==> src/rtl/alu_op_sequencer_pkg.sv <==
// alu_pkg: opcode map, FSM states and default widths shared by the ALU op sequencer.
package alu_pkg;
  localparam int DEF_WIDTH = 8;
  localparam int DEF_OP_W = 4;
  localparam int NUM_OPS = 10;
  localparam logic [3:0] OP_NEG_A = 4'd0;
  localparam logic [3:0] OP_NEG_B = 4'd1;
  localparam logic [3:0] OP_ROR_A = 4'd2;
  localparam logic [3:0] OP_ROR_B = 4'd3;
  localparam logic [3:0] OP_LT = 4'd4;
  localparam logic [3:0] OP_BITWISE = 4'd5;
  localparam logic [3:0] OP_NOT_A = 4'd6;
  localparam logic [3:0] OP_NOT_B = 4'd7;
  localparam logic [3:0] OP_SUB = 4'd8;
  localparam logic [3:0] OP_ADD = 4'd9;
  typedef enum logic [1:0] {IDLE, EXEC, RESP} state_e;
endpackage

==> src/rtl/alu_op_sequencer_if.sv <==
// alu_op_sequencer_if: request, ALU and response signals of the ALU op sequencer.
interface alu_op_sequencer_if import alu_pkg::*; #(parameter int WIDTH = DEF_WIDTH, parameter int OP_W = DEF_OP_W);
  logic req0_valid, req1_valid, req0_ready, req1_ready;
  logic [OP_W-1:0] req0_op, req1_op, alu_select;
  logic [WIDTH-1:0] req0_a, req0_b, req1_a, req1_b, alu_a, alu_b, alu_x, rsp_x;
  logic rsp_valid, rsp_ready, rsp_id, rsp_zero, rsp_neg, rsp_err, busy;
  modport slave (
    input req0_valid, req1_valid, req0_op, req1_op, req0_a, req0_b, req1_a, req1_b, alu_x, rsp_ready,
    output req0_ready, req1_ready, alu_select, alu_a, alu_b, rsp_valid, rsp_id, rsp_x, rsp_zero, rsp_neg, rsp_err, busy
  );
  modport master (
    output req0_valid, req1_valid, req0_op, req1_op, req0_a, req0_b, req1_a, req1_b, alu_x, rsp_ready,
    input req0_ready, req1_ready, alu_select, alu_a, alu_b, rsp_valid, rsp_id, rsp_x, rsp_zero, rsp_neg, rsp_err, busy
  );
endinterface

==> src/rtl/alu_op_sequencer_rr_arbiter.sv <==
// alu_rr_arbiter: 2-way round-robin arbiter; pointer moves to the loser on advance.
module alu_rr_arbiter (
  input  logic       clk,
  input  logic       reset_n,
  input  logic [1:0] req,
  input  logic       advance,
  output logic [1:0] gnt
);
  logic ptr_q, ptr_d;
  assign gnt = &req ? (ptr_q ? 2'b10 : 2'b01) : req;
  always_comb ptr_d = advance ? gnt[0] : ptr_q;
  always_ff @(posedge clk or negedge reset_n)
    if (!reset_n) ptr_q <= 1'b0;
    else ptr_q <= ptr_d;
endmodule

==> src/rtl/alu_op_sequencer.sv <==
// alu_op_sequencer: shares the ALU between two requesters, waits WAIT_CYCLES, returns result and flags.
// Define ALU_OP_CHECK_EN to reject opcodes >= NUM_OPS without ever driving them to the ALU.
module alu_op_sequencer import alu_pkg::*; #(
  parameter int WIDTH = DEF_WIDTH,
  parameter int OP_W = DEF_OP_W,
  parameter int WAIT_CYCLES = 1
) (
  input logic clk,
  input logic reset_n,
  alu_op_sequencer_if.slave bus
);
  if (WAIT_CYCLES < 1 || WAIT_CYCLES > 15) begin : g_bad_wait
    $error("WAIT_CYCLES must be in 1..15");
  end
  state_e state_q, state_d;
  logic [3:0] cnt_q, cnt_d;
  logic [OP_W-1:0] sel_q, sel_d, op;
  logic [WIDTH-1:0] a_q, a_d, b_q, b_d, x_q, x_d;
  logic id_q, id_d, vld_q, vld_d, zero_q, zero_d, neg_q, neg_d, err_q, err_d;
  logic [1:0] gnt;
  logic idle, fire, ill;
  assign idle = state_q == IDLE;
  assign fire = idle && |gnt;
  assign op = gnt[1] ? bus.req1_op : bus.req0_op;
`ifdef ALU_OP_CHECK_EN
  assign ill = int'(op) >= NUM_OPS;
`else
  assign ill = 1'b0;
`endif
  alu_rr_arbiter u_arb (
    .clk(clk),
    .reset_n(reset_n),
    .req({bus.req1_valid, bus.req0_valid}),
    .advance(fire),
    .gnt(gnt)
  );
  always_comb begin
    state_d = state_q;
    cnt_d = cnt_q;
    sel_d = sel_q;
    a_d = a_q;
    b_d = b_q;
    id_d = id_q;
    vld_d = vld_q;
    x_d = x_q;
    zero_d = zero_q;
    neg_d = neg_q;
    err_d = err_q;
    case (state_q)
      IDLE: if (fire) begin
        id_d = gnt[1];
        if (ill) begin
          state_d = RESP;
          vld_d = 1'b1;
          x_d = '0;
          zero_d = 1'b0;
          neg_d = 1'b0;
          err_d = 1'b1;
        end else begin
          state_d = EXEC;
          sel_d = op;
          a_d = gnt[1] ? bus.req1_a : bus.req0_a;
          b_d = gnt[1] ? bus.req1_b : bus.req0_b;
          cnt_d = 4'(WAIT_CYCLES - 1);
        end
      end
      EXEC: if (cnt_q == 4'd0) begin
        state_d = RESP;
        vld_d = 1'b1;
        x_d = bus.alu_x;
        zero_d = bus.alu_x == '0;
        neg_d = bus.alu_x[WIDTH-1];
        err_d = 1'b0;
      end else cnt_d = cnt_q - 4'd1;
      RESP: if (bus.rsp_ready) begin
        state_d = IDLE;
        vld_d = 1'b0;
      end
      default: state_d = IDLE;
    endcase
  end
  always_ff @(posedge clk or negedge reset_n)
    if (!reset_n) begin
      state_q <= IDLE;
      cnt_q <= '0;
      sel_q <= '0;
      a_q <= '0;
      b_q <= '0;
      id_q <= 1'b0;
      vld_q <= 1'b0;
      x_q <= '0;
      zero_q <= 1'b0;
      neg_q <= 1'b0;
      err_q <= 1'b0;
    end else begin
      state_q <= state_d;
      cnt_q <= cnt_d;
      sel_q <= sel_d;
      a_q <= a_d;
      b_q <= b_d;
      id_q <= id_d;
      vld_q <= vld_d;
      x_q <= x_d;
      zero_q <= zero_d;
      neg_q <= neg_d;
      err_q <= err_d;
    end
  assign bus.req0_ready = idle && gnt[0];
  assign bus.req1_ready = idle && gnt[1];
  assign bus.alu_select = sel_q;
  assign bus.alu_a = a_q;
  assign bus.alu_b = b_q;
  assign bus.rsp_valid = vld_q;
  assign bus.rsp_id = id_q;
  assign bus.rsp_x = x_q;
  assign bus.rsp_zero = zero_q;
  assign bus.rsp_neg = neg_q;
  assign bus.rsp_err = err_q;
  assign bus.busy = !idle;
endmodule

==> src/flat_wrapper.sv <==
// flat-port wrapper written by rule: the top's interface ports become plain ports
module alu_op_sequencer_flat import alu_pkg::*;
#(
  parameter int WIDTH = DEF_WIDTH,
  parameter int OP_W = DEF_OP_W,
  parameter int WAIT_CYCLES = 1
)
  (clk, reset_n, bus_req0_valid, bus_req1_valid, bus_req0_op, bus_req1_op, bus_req0_a, bus_req0_b, bus_req1_a, bus_req1_b, bus_alu_x, bus_rsp_ready, bus_req0_ready, bus_req1_ready, bus_alu_select, bus_alu_a, bus_alu_b, bus_rsp_valid, bus_rsp_id, bus_rsp_x, bus_rsp_zero, bus_rsp_neg, bus_rsp_err, bus_busy);
  alu_op_sequencer_if #(.WIDTH(WIDTH), .OP_W(OP_W)) bus_i ();
  input logic clk;
  input logic reset_n;
  input wire logic [$bits(bus_i.req0_valid)-1:0] bus_req0_valid;
  input wire logic [$bits(bus_i.req1_valid)-1:0] bus_req1_valid;
  input wire logic [$bits(bus_i.req0_op)-1:0] bus_req0_op;
  input wire logic [$bits(bus_i.req1_op)-1:0] bus_req1_op;
  input wire logic [$bits(bus_i.req0_a)-1:0] bus_req0_a;
  input wire logic [$bits(bus_i.req0_b)-1:0] bus_req0_b;
  input wire logic [$bits(bus_i.req1_a)-1:0] bus_req1_a;
  input wire logic [$bits(bus_i.req1_b)-1:0] bus_req1_b;
  input wire logic [$bits(bus_i.alu_x)-1:0] bus_alu_x;
  input wire logic [$bits(bus_i.rsp_ready)-1:0] bus_rsp_ready;
  output wire logic [$bits(bus_i.req0_ready)-1:0] bus_req0_ready;
  output wire logic [$bits(bus_i.req1_ready)-1:0] bus_req1_ready;
  output wire logic [$bits(bus_i.alu_select)-1:0] bus_alu_select;
  output wire logic [$bits(bus_i.alu_a)-1:0] bus_alu_a;
  output wire logic [$bits(bus_i.alu_b)-1:0] bus_alu_b;
  output wire logic [$bits(bus_i.rsp_valid)-1:0] bus_rsp_valid;
  output wire logic [$bits(bus_i.rsp_id)-1:0] bus_rsp_id;
  output wire logic [$bits(bus_i.rsp_x)-1:0] bus_rsp_x;
  output wire logic [$bits(bus_i.rsp_zero)-1:0] bus_rsp_zero;
  output wire logic [$bits(bus_i.rsp_neg)-1:0] bus_rsp_neg;
  output wire logic [$bits(bus_i.rsp_err)-1:0] bus_rsp_err;
  output wire logic [$bits(bus_i.busy)-1:0] bus_busy;
  assign bus_i.req0_valid = bus_req0_valid;
  assign bus_i.req1_valid = bus_req1_valid;
  assign bus_i.req0_op = bus_req0_op;
  assign bus_i.req1_op = bus_req1_op;
  assign bus_i.req0_a = bus_req0_a;
  assign bus_i.req0_b = bus_req0_b;
  assign bus_i.req1_a = bus_req1_a;
  assign bus_i.req1_b = bus_req1_b;
  assign bus_i.alu_x = bus_alu_x;
  assign bus_i.rsp_ready = bus_rsp_ready;
  assign bus_req0_ready = bus_i.req0_ready;
  assign bus_req1_ready = bus_i.req1_ready;
  assign bus_alu_select = bus_i.alu_select;
  assign bus_alu_a = bus_i.alu_a;
  assign bus_alu_b = bus_i.alu_b;
  assign bus_rsp_valid = bus_i.rsp_valid;
  assign bus_rsp_id = bus_i.rsp_id;
  assign bus_rsp_x = bus_i.rsp_x;
  assign bus_rsp_zero = bus_i.rsp_zero;
  assign bus_rsp_neg = bus_i.rsp_neg;
  assign bus_rsp_err = bus_i.rsp_err;
  assign bus_busy = bus_i.busy;
  alu_op_sequencer #(.WIDTH(WIDTH), .OP_W(OP_W), .WAIT_CYCLES(WAIT_CYCLES)) u_core (.clk(clk), .reset_n(reset_n), .bus(bus_i));
endmodule
==> config.mk <==
export PLATFORM = asap7
export DESIGN_NAME = alu_op_sequencer_flat
export DESIGN_NICKNAME = d
export VERILOG_FILES = /design/src/rtl/alu_op_sequencer_pkg.sv /design/src/rtl/alu_op_sequencer_if.sv /design/src/rtl/alu_op_sequencer_rr_arbiter.sv /design/src/rtl/alu_op_sequencer.sv /design/src/flat_wrapper.sv
export SDC_FILE = /design/constraint.sdc
export NUM_CORES = 1
export LEC_CHECK = 0
export ABC_AREA = 1
export BUFFER_PORTS_ARGS = -buffer_cell BUFx4_ASAP7_75t_R
export CAP_MARGIN = 20
export CORE_ASPECT_RATIO = 1.5
export CORE_MARGIN = 1
export CORE_UTILIZATION = 40
export CORNER = TC
export CTS_CLUSTER_SIZE = 25
export DETAILED_ROUTE_END_ITERATION = 10
export PLACE_DENSITY = 0.77
export SYNTH_ARGS = -nofsm -noshare
export SYNTH_HDL_FRONTEND = slang
export SYNTH_SLANG_ARGS = --single-unit
export TNS_END_PERCENT = 30
==> constraint.sdc <==
# times in ps, capacitances in fF
create_clock -name clk -period 260 [get_ports clk]
set_input_delay 52 -clock clk [delete_from_list [all_inputs] [get_ports clk]]
set_output_delay 52 -clock clk [all_outputs]
set_load 10 [all_outputs]
# Word-level counts from Yosys, hierarchy flattened
# Cells that the tools add are included.
[word_totals]
word_cells = 49
inputBits = 53
ff_bits = 39
output_inout_bits = 36
[op_classes]
add_sub_neg = 1
eq_ne = 6
n_reduce_logical = 16
n_mux = 15
[op_table]
columns = ["operator", "n"]
rows = [
  ["$mux 8", 2],
  ["$mux 4", 3],
  ["$mux 2", 5],
  ["$reduce_and 3->1", 3],
  ["$logic_not 8->1", 1],
  ["$pmux 4 s2", 1],
  ["$ne 2x2->1 const B", 3],
  ["$pmux 2 s3", 1],
  ["$reduce_and 2->1", 3],
  ["$logic_not 4->1", 1],
  ["$reduce_bool 2->1", 2],
  ["$sub 4x1->4 const B", 1],
  ["$logic_and 1x1->1", 3],
  ["$eq 2x1->1 const B", 1],
  ["$eq 2x2->1 const B", 1],
  ["$logic_not 2->1", 1],
  ["$mux 1", 2],
  ["$ne 2x1->1 const B", 1],
  ["$pmux 1 s2", 1],
  ["$reduce_or 2->1", 1],
  ["$logic_not 1->1", 1],
]

# Depth between registers and ports, before layout
# Gate-level depths: netlist of the first run.
[depth]
ltp_word = 6
ltp_mapped = 6
depth_no_buf = 6

# Cells and area by module
# From an unflattened synthesis of the first run, not the netlist that was laid out.
[hier_totals]
hier_cells = 242
area_unflattened_um2 = 31.055
[by_module_without_submodules]
columns = ["mod", "cells_per_inst", "instances", "area_each_um2", "seq_area_each_um2"]
rows = [
  ["alu_op_sequencer", 233, 1, 30.035, 14.026],
  ["alu_rr_arbiter", 9, 1, 1.021, 0.379],
]

# Worst setup path before layout of the first run
# OpenSTA, ideal clock, no wires.
[synth_timing]
path_type = "reg-to-output"
startpoint = "register u_core.state_q[1]"
endpoint = "output bus_req1_ready"
path_buffers = 0
t_required_ps = 208.0
slack_ps = -16.8
arrival_ps = 224.8
path_stages_with_launch = 5
cell_sequence = "DFFASRHQNx1 -> NAND2x2 -> NOR2x2 -> NAND2x1 -> INVx1"
[synth_between]
elab_chain_len = 2
[synth_lines]
columns = ["element", "line", "rtl"]
rows = [
  ["from (decl)", "alu_op_sequencer.sv:15", "state_e state_q, state_d;"],
  ["from (signal assigned)", "alu_op_sequencer.sv:96", "state_q <= state_d;"],
  ["$logic_not 2->1", "alu_op_sequencer.sv:22", "assign idle = state_q == IDLE;"],
  ["$logic_and 1x1->1", "alu_op_sequencer.sv:109", "assign bus.req1_ready = idle && gnt[1];"],
  ["to (decl)", "flat_wrapper.sv:23", "output wire logic [$bits(bus_i.req1_ready)-1:0] bus_req1_ready;"],
]
# Every way passes these cells.

# Worst setup path after layout of the first run
[layout_timing]
startpoint = "register u_core.state_q[0]"
endpoint = "output bus_req1_ready"
# The elaborated chain is that of the path after synthesis.

==> qor.txt, run 1 <==
die width -> 9.22 um
clock sink count -> 38
drt via density -> 5.39
area delta synth->final -> 45.1%
post-synth cell types -> 20
crit path capture type -> output port
global placement routability congestion -> 0.538
Power Density -> 28500 nW/um^2
Vert. Die Dim -> 12.8 um
largest net degree at the start of global routing -> 39
Post-Syn Area -> 31.3 um^2
Final Cell Area -> 45.4 um^2
worst slack at placement -> 18.5 ps
critical path class -> flip-flop to output port
highest clock rate -> 3670 MHz
Final Cycle Share -> 105%
final worst slack -> -12.3 ps
RSZ-0062 raised after global routing -> yes
routed length per placed instance -> 1.49 um
Final Core Density -> 60.1%
total number of vias -> 2366
H-tree depth -> 2
max_cap viols -> 0
die area -> 118 um^2
skew final -> 4.01 ps
Peak VDD IR -> 6.27 mV
clk slew on worst S/H paths -> 32 ps
DRT M2 WL -> 218 um
sequential fraction of the synthesis area -> 46.0%
hold crit path type -> primary input to asynchronous set/reset pin
worst hold slack -> 8.84 ps
Cells after DPL -> 428
# IOs -> 89
CTS buffer count -> 5
Gate Count Post-Synth -> 227
total routed wirelength -> 653 um
Synth Warn # -> 1
CP required -> 208 ps
CTS tree -> done
Initial Utilization -> 41.4%
worst skew pair latency -> 52 ps
setup TNS -> -16.6 ps
CTS Root Cell -> BUFx2
Worst-Margin Slew -> 92.9 ps
DP Wirelength -> 527 um
Lkg Pwr -> 30.8 nW
final total power -> 1.30 mW
number of nets in the layout -> 414
Fin. Hold Viols -> 0
Post-CTS Hold Buffers -> 0
TritonRoute pass-1 iters -> 2
placed cell areas -> 44.5 um^2
clk buf depth -> 2
vias in the first global route -> 2482
Avg Cell Area, Syn -> 0.138 um^2
post-route DRC violation count -> 0
status -> finished, violations left
Tmin final -> 272 ps
ANT nets after route -> 0
GR Util All Layers -> 7.19%
WL M3 -> 330 um
crit path DAT -> 220 ps
global route total overflow -> 0
relative slew slack -> 71.0%
CP max FO -> 3
Cell Rows -> 39
Final Slew Violations -> 0
Ant. Diodes -> 0
Setup crit start kind -> flip-flop
1st-iter DRT viols -> 18
wire length on M4 -> 45 um
Yosys reg bits -> 38
first-pass GRT wire length -> 1090 um
failing checks -> negative setup slack
core footprint -> 75.6 um^2
final setup fails -> 2
IO Port Bufs -> 87
fraction of layout cells with a size suffix above 1 -> 32.7%
Layout Cells excl Fill -> 439
-- cells in the mapped netlist (all sizes together) --
master / number / area [um^2]
BUF: 13 / 0.991
DFFASRHQN: 38 / 14.4
OAI21: 23 / 2.68
AND3: 2 / 0.175
OAI22: 20 / 2.92
TIELO: 1 / 0.0437
INV: 44 / 1.95
NOR2: 29 / 2.60
NAND3: 4 / 0.642
OR3: 1 / 0.0875
NAND2: 33 / 3.00
AO21: 12 / 1.05
AOI21: 4 / 0.467
TIEHI: 1 / 0.0437
AOI211: 1 / 0.175
AND2: 1 / 0.0875
-- registers in the layout, summed over array words and instances, names as in the netlist --
register / count
u_core.bus.alu_a: 8
u_core.bus.alu_b: 8
u_core.bus.rsp_x: 7
u_core.bus.alu_select: 4
u_core.cnt_q: 4
u_core.state_q: 2
u_core.bus.rsp_id: 1
u_core.bus.rsp_neg: 1
u_core.bus.rsp_valid: 1
u_core.bus.rsp_zero: 1
u_core.u_arb.ptr_q: 1
-- worst paths after layout --
path	start	endpoint	slack, ps	depth (start not counted)
worst max-delay path	u_core.state_q[0]	bus_req1_ready	-12	5
worst min-delay path	reset_n	u_core.bus.alu_a[7]	9	1
worst max register to register	u_core.state_q[0]	u_core.cnt_q[0]	13	8
worst min register to register	u_core.bus.rsp_id	u_core.bus.rsp_id	55	1
max in group asynchronous	reset_n	u_core.bus.alu_a[3]	221	1
min in group clk	bus_req0_a[3]	u_core.bus.alu_a[3]	22	3
-- final cells by class --
cell class,instances,area [um^2]
inverters,44,2.00
well taps,78,2.27
multi-input cells,130,13.9
flip-flops and latches,38,14.4
fillers,444,30.2
repair buffers,103,10.6
clock buffers,7,0.510
tie cells,39,1.71
-- cells in the final DEF, fill, tap and decap left out --
master,instances
NOR2x2,1
BUFx6f,6
AO21x1,12
INVx1,41
OAI21x1,23
OR3x1,1
NAND3x1,4
BUFx2,7
BUFx4,84
AOI211x1,1
AND2x2,1
OAI22x1,20
DFFASRHQNx1,38
BUFx4f,1
NAND2x2,3
BUFx3,12
AOI21x1,4
INVx2,1
NAND2x1,30
INVx3,2
NOR2x1,28
TIEHIx1,38
TIELOx1,1
AND3x1,2
-- what timing repair did --
item,in CTS,in global routing
gates resized for setup,5,1
gates cloned,0,0
setup buffers,4,0
setup endpoints to repair,2,6
pin swaps,3,3
-- report_power, final --
group | total [mW] | internal [mW] | switching [mW] | leakage [nW]
clock network | 0.0802 | 0.0271 | 0.0530 | 0.477
registers | 0.340 | 0.282 | 0.0580 | 6.46
logic | 0.877 | 0.308 | 0.568 | 23.9
total | 1.30 | 0.617 | 0.679 | 30.8
-- kinds of logic (layout without fill, tap and decap cells) --
logic type      count (synthesis)  after routing  share of synthesized area [%]
flops                          38             38                           46.0
buf+inv                        57            154                           9.40
compound gates                 60             60                           23.3
simple gates                   70             70                           21.0
other cells                     2             39                          0.279
-- worst max-delay path, cell delays in order (launching register included) --
cell	delay (ps)
DFFASRHQNx1	77
NAND2x2	26
NOR2x2	17
NAND2x2	16
INVx3	8
BUFx6f	21
-- routing by layer --
layer	vias to the layer above	global-route usage (%)	share of wire, %
M1	937	-	-
M2	1248	13.6	33
M3	121	15.0	51
M4	60	2.50	6.9
M5	0	4.27	8.9
M6	0	0	0
M7	-	0	0
(Power assumes the default switching activity.)
==> inputs of run 2 (changes only) <==
Settings changed: SKIP_LAST_GASP set to 1.
==> run 2 against run 1 <==
The run still ends with negative setup slack unresolved. Critical path depth stayed put. Register-to-register slack lost 7 ps. Sequential power is essentially flat. First-iteration DRC count fell by 11%. Sequential share of layout area rose by 0.051 points. Hold slack got worse by 0.057 ps. Routed wire length decreased by 0.15%. Non-clock buffer count unchanged. Largest cell class unchanged.
==> qor.txt, run 2 (synthesis gave the netlist of run 1 again) <==
status -> finished, violations left (unchanged)
failing checks -> negative setup slack (unchanged)
1st-iter DRT viols -> 16 (was 18)
area delta synth->final -> 44.9% (was 45.1%)
H-tree depth -> 2 (unchanged)
die area -> 118 um^2 (unchanged)
Cells after DPL -> 428 (unchanged)
GRT M3 Usage -> 15.0% (about the same)
max_cap viols -> 0 (unchanged)
# IOs -> 89 (unchanged)
Setup crit start kind -> flip-flop (unchanged)
FF/Latch Area -> 14.4 um^2 (unchanged)
final worst slack -> -12.5 ps (was -12.3 ps)
routed length per placed instance -> 1.49 um (about the same)
CP max FO -> 3 (unchanged)
R2R cell count -> 8 (unchanged)
global route hottest layer -> M3 (unchanged)
clk slew on worst S/H paths -> 33 ps (was 32 ps)
crit path capture type -> output port (unchanged)
CP required -> 208 ps (about the same)
largest net degree at the start of global routing -> 39 (unchanged)
total number of vias -> 2379 (was 2366)
IO Port Bufs -> 87 (unchanged)
TritonRoute pass-1 iters -> 2 (unchanged)
DRT M2 WL -> 222 um (was 218 um)
Ant. Diodes -> 0 (unchanged)
ANT nets after route -> 0 (unchanged)
R2R Setup Slk -> 6 ps (was 13 ps)
Tmin final -> 273 ps (was 272 ps)
Peak VDD IR -> 6.27 mV (about the same)
DP Wirelength -> 527 um (unchanged)
vias in the first global route -> 2480 (was 2482)
GR M4 Demand/Resource -> 2.53% (was 2.50%)
Lkg Pwr -> 30.7 nW (was 30.8 nW)
WL M3 -> 327 um (was 330 um)
relative slew slack -> 71.0% (about the same)
skew final -> 4.07 ps (was 4.01 ps)
M2 GRT Util -> 13.6% (about the same)
Fin. Hold Viols -> 0 (unchanged)
hold crit path type -> primary input to asynchronous set/reset pin (unchanged)
wire length on M4 -> 44 um (was 45 um)
Initial Utilization -> 41.4% (unchanged)
Cell Rows -> 39 (unchanged)
fraction of layout cells with a size suffix above 1 -> 32.7% (unchanged)
first-pass GRT wire length -> 1100 um (was 1090 um)
total routed wirelength -> 652 um (was 653 um)
Final Slew Violations -> 0 (unchanged)
global route total overflow -> 0 (unchanged)
highest clock rate -> 3670 MHz (about the same)
critical path startpoint -> u_core.state_q[0] (unchanged)
fillers -> 447 (was 444)
CTS Root Cell -> BUFx2 (unchanged)
worst slack at placement -> 18.5 ps (unchanged)
die width -> 9.22 um (unchanged)
RSZ-0062 raised after global routing -> yes (unchanged)
CTS buffer count -> 5 (unchanged)
worst r2r src -> u_core.state_q[0] (unchanged)
GR Util All Layers -> 7.20% (was 7.19%)
global placement routability congestion -> 0.538 (unchanged)
Vert. Die Dim -> 12.8 um (unchanged)
Final Cycle Share -> 105% (about the same)
commonest non-fill, non-tap cell in the layout -> BUFx4 (unchanged)
Multi-input gate area -> 13.9 um^2 (unchanged)
number of nets in the layout -> 414 (unchanged)
final setup fails -> 3 (was 2)
core footprint -> 75.6 um^2 (unchanged)
clock sink count -> 38 (unchanged)
CTS tree -> done (unchanged)
worst skew pair latency -> 53 ps (was 52 ps)
clk buf depth -> 2 (unchanged)
critical path class -> flip-flop to output port (unchanged)
Post-CTS Hold Buffers -> 0 (unchanged)
crit path DAT -> 221 ps (was 220 ps)
Layout Cells excl Fill -> 439 (unchanged)
Worst-Margin Slew -> 92.8 ps (was 92.9 ps)
drt via density -> 5.42 (was 5.39)
post-route DRC violation count -> 0 (unchanged)
Power Density -> 28500 nW/um^2 (about the same)
commonest cells after routing, fill and taps aside -> BUFx4, INVx1, DFFASRHQNx1, TIEHIx1, NAND2x1 (unchanged)
==> run 2: worst paths after layout <==
check	endpoint
setup / recovery	bus_req1_ready
hold / removal	u_core.bus.alu_a[7]
setup reg to reg	u_core.cnt_q[0]
hold reg to reg	u_core.bus.rsp_id
max in group asynchronous	u_core.bus.alu_a[3]
min in group clk	u_core.bus.alu_a[3]
==> run 2: area by class of cell <==
| cell class | count | share of cell area, % |
|---|---|---|
| Timing Repair Buffer | 103 | 23.3 |
| Clock buffer | 7 | 1.12 |
| Tie cell | 39 | 3.76 |
| Inverter | 44 | 4.37 |
| Tap cell | 78 | 5.01 |
| Multi-Input combinational cell | 130 | 30.7 |
| Sequential cell | 38 | 31.7 |
==> run 2: per-stage QoR <==
step / TNS (ps) / area [um^2] / hold WS [ps] / util (%) / power [mW]
after floorplan: 0 / 33.0 / 30.8 / - / 0.988
after global placement: 0 / 44.5 / 56.9 / 58.8 / 1.20
after detailed placement: 0 / 44.5 / 57.4 / 58.8 / 1.21
after CTS: -48.7 / 45.4 / 9.18 / 60.0 / 1.30
after global routing: -83.2 / 45.4 / 5.77 / 60.0 / 1.34
final: -27.6 / 45.4 / 8.79 / 60.0 / 1.29
==> run 2: report_power, final <==
part / internal (mW) / leakage [nW] / switching [mW]
clock network: 0.0271 / 0.477 / 0.0531
registers: 0.282 / 6.46 / 0.0580
logic: 0.306 / 23.7 / 0.567
total: 0.615 / 30.7 / 0.678
==> run 2: timing repair <==
item                                   CTS  global route
resized for setup                        2             0
setup endpoints to repair                2             6
endpoints found under the hold margin    0             0
pin swaps                                3             2
setup buffers                            4             0
==> run 2: critical path, cell delays in order (launching register included) <==
cell,delay (ps)
DFFASRHQNx1,77
NAND2x2,26
NOR2x2,17
NAND2x2,16
INVx3,8
BUFx6f,21
==> run 2: per-layer routing <==
layer | vias to the layer above | share of wire (%)
M1 | 937 | -
M2 | 1257 | 34
M3 | 125 | 50
M4 | 60 | 6.7
M5 | 0 | 8.9
M6 | 0 | 0
M7 | - | 0
==> inputs of run 3 (changes only) <==
Settings changed: CELL_PAD_IN_SITES_DETAIL_PLACEMENT set to 0, CELL_PAD_IN_SITES_GLOBAL_PLACEMENT set to 1, CORE_UTILIZATION 40 to 39, PLACE_DENSITY 0.77 to 0.91.
==> run 3 against run 2 <==
Clock-buffer cell count is 1 higher. Critical path depth is 1 lower. Highest routed layer unchanged. Total power is 4.1% higher. The flow still finishes with violations (negative setup slack).
==> qor.txt, run 3 (synthesis gave the netlist of run 1 again) <==
routed length per placed instance -> 1.56 um (was 1.49 um)
Worst R2R End -> u_core.cnt_q[2] (was u_core.cnt_q[0])
Final Cell Area -> 46.0 um^2 (was 45.4 um^2)
IO Port Bufs -> 87 (unchanged)
Crit-path slowest cell -> DFFASRHQNx1 (unchanged)
Seq pwr share -> 25.4% (was 26.3%)
critical path startpoint -> u_core.state_q[0] (unchanged)
area delta synth->final -> 46.7% (was 44.9%)
Final Cycle Share -> 107% (was 105%)
DP Wirelength -> 542 um (was 527 um)
worst skew pair latency -> 56 ps (was 53 ps)
core footprint -> 78.7 um^2 (was 75.6 um^2)
Initial Utilization -> 39.8% (was 41.4%)
hold crit path type -> primary input to asynchronous set/reset pin (unchanged)
Power Density -> 29300 nW/um^2 (was 28500 nW/um^2)
critical path class -> flip-flop to output port (unchanged)
Final Slew Violations -> 0 (unchanged)
die area -> 121 um^2 (was 118 um^2)
GR Util All Layers -> 7.21% (was 7.20%)
fillers -> 443 (was 447)
crit path capture -> bus_req0_ready (was bus_req1_ready)
clk buf depth -> 2 (unchanged)
TritonRoute pass-1 iters -> 4 (was 2)
failing checks -> negative setup slack (unchanged)
H-tree depth -> 2 (unchanged)
worst hold slack -> 3.86 ps (was 8.79 ps)
Worst-Margin Slew -> 110 ps (was 92.8 ps)
max_cap viols -> 0 (unchanged)
CTS Root Cell -> BUFx4 (was BUFx2)
largest net degree at the start of global routing -> 39 (unchanged)
global placement routability congestion -> 0.524 (was 0.538)
crit path DAT -> 226 ps (was 221 ps)
Setup crit start kind -> flip-flop (unchanged)
highest clock rate -> 3600 MHz (was 3670 MHz)
Sw Ratio -> 51.1% (was 52.4%)
CTS tree -> done (unchanged)
Tmin final -> 278 ps (was 273 ps)
global route total overflow -> 0 (unchanged)
first-pass GRT wire length -> 1110 um (was 1100 um)
CP required -> 208 ps (about the same)
total number of vias -> 2424 (was 2379)
final setup fails -> 3 (unchanged)
1st-iter DRT viols -> 16 (unchanged)
Vert. Die Dim -> 13.0 um (was 12.8 um)
NetSw -> 687 uW (was 678 uW)
R2R cell count -> 8 (unchanged)
cells along the critical path -> NAND2x2 > BUFx3 > AOI211x1 > BUFx6f (was NAND2x2 > NOR2x2 > NAND2x2 > INVx3 > BUFx6f)
Lkg Pwr -> 31.6 nW (was 30.7 nW)
Cell Rows -> 40 (was 39)
Multi-input gate area -> 13.9 um^2 (unchanged)
CP max FO -> 2 (was 3)
crit path capture type -> output port (unchanged)
status -> finished, violations left (unchanged)
CTS buffer count -> 5 (unchanged)
commonest non-fill, non-tap cell in the layout -> BUFx4 (unchanged)
clk slew on worst S/H paths -> 22 ps (was 33 ps)
placed cell areas -> 44.4 um^2 (was 44.5 um^2)
ANT nets after route -> 0 (unchanged)
Post-CTS Hold Buffers -> 0 (unchanged)
setup TNS -> -47.0 ps (was -27.6 ps)
RSZ-0062 raised after global routing -> yes (unchanged)
total routed wirelength -> 689 um (was 652 um)
final worst slack -> -18.1 ps (was -12.5 ps)
Peak VDD IR -> 6.67 mV (was 6.27 mV)
Fin. Hold Viols -> 0 (unchanged)
die width -> 9.32 um (was 9.22 um)
Layout Cells excl Fill -> 442 (was 439)
clock sink count -> 38 (unchanged)
skew final -> 2.74 ps (was 4.07 ps)
fraction of layout cells with a size suffix above 1 -> 33.1% (was 32.7%)
drt via density -> 5.48 (was 5.42)
relative slew slack -> 65.7% (was 71.0%)
Final Core Density -> 58.4% (was 60.0%)
Ant. Diodes -> 0 (unchanged)
R2R Setup Slk -> 4 ps (was 6 ps)
vias in the first global route -> 2442 (was 2480)
worst r2r src -> u_core.state_q[0] (unchanged)
Gate power share -> 65.4% (was 67.5%)
FF/Latch Area -> 14.4 um^2 (unchanged)
Cells after DPL -> 428 (unchanged)
clock share of power -> 9.2% (was 6.2%)
Pint -> 658 uW (was 615 uW)
number of nets in the layout -> 414 (unchanged)
post-route DRC violation count -> 0 (unchanged)
CP peak stage delay -> 76 ps (was 77 ps)
commonest cells after routing, fill and taps aside -> BUFx4, INVx1, DFFASRHQNx1, TIEHIx1, NAND2x1 (unchanged)
# IOs -> 89 (unchanged)
## run 3: cell count changes in the layout (fill, tap and decap cells not counted), sizes merged
| cell | change |
|---|---|
| BUF | +1 |
## run 3: worst min path at each step
stage | startpoint | endpoint | slack (ps) | cells past startpoint
6_report | reset_n | u_core.bus.alu_b[5] | 4 | 1
5_1_grt | reset_n | u_core.bus.alu_b[5] | 7 | 1
4_1_cts | reset_n | u_core.bus.alu_b[5] | 10 | 1
3_5_place_dp | u_core.bus.alu_select[0] | u_core.bus.alu_select[0] | 57 | 1
3_3_place_gp | u_core.bus.alu_b[0] | u_core.bus.alu_b[0] | 57 | 1
2_1_floorplan | reset_n | u_core.bus.alu_a[0] | 31 | 0
## run 3: area by class of cell
class                   count  share of cell area (%)
flip-flops and latches     38                    31.3
multi-input cells         130                    30.3
repair buffers            103                    23.1
well taps                  80                    5.08
inverters                  44                    4.35
tie cells                  39                    3.71
clock buffers               8                    2.09
## run 3: metal layers
layer / vias to the layer above / GRT usage, % / wire (um)
M7: - / 0 / 0
M6: 0 / 0 / 0
M5: 0 / 4.04 / 58
M4: 58 / 2.56 / 52
M3: 149 / 15.6 / 352
M2: 1279 / 13.2 / 225
M1: 938 / - / -
## run 3: metrics by stage
stage,total power [mW],worst slack [ps]
after floorplan,0.988,6.73
after detailed placement,1.21,11.2
final,1.35,-18.1
after CTS,1.35,-18.0
after global routing,1.39,-25.0
after global placement,1.20,18.7
## run 3: power by group through the flow
stage          combinational (mW)  clock (mW)  sequential, mW
3_5_place_dp                0.860           0           0.347
4_1_cts                     0.886       0.127           0.341
5_1_grt                     0.912       0.132           0.347
6_report                    0.880       0.124           0.341
2_1_floorplan               0.646           0           0.342
3_3_place_gp                0.856           0           0.346
## run 3: critical path, delay by kind of cell (launching register included)
kind | cells | cell delay [ps]
AOI/OAI and AO/OA | 1 | 15
buffers and inverters | 2 | 54
and+or+nand+nor | 1 | 23
DFF | 1 | 76
## run 3: timing repair
item,in CTS,in global routing
setup buffers,6,0
gates resized for setup,6,1
setup endpoints to repair,3,3
pin swaps,4,2
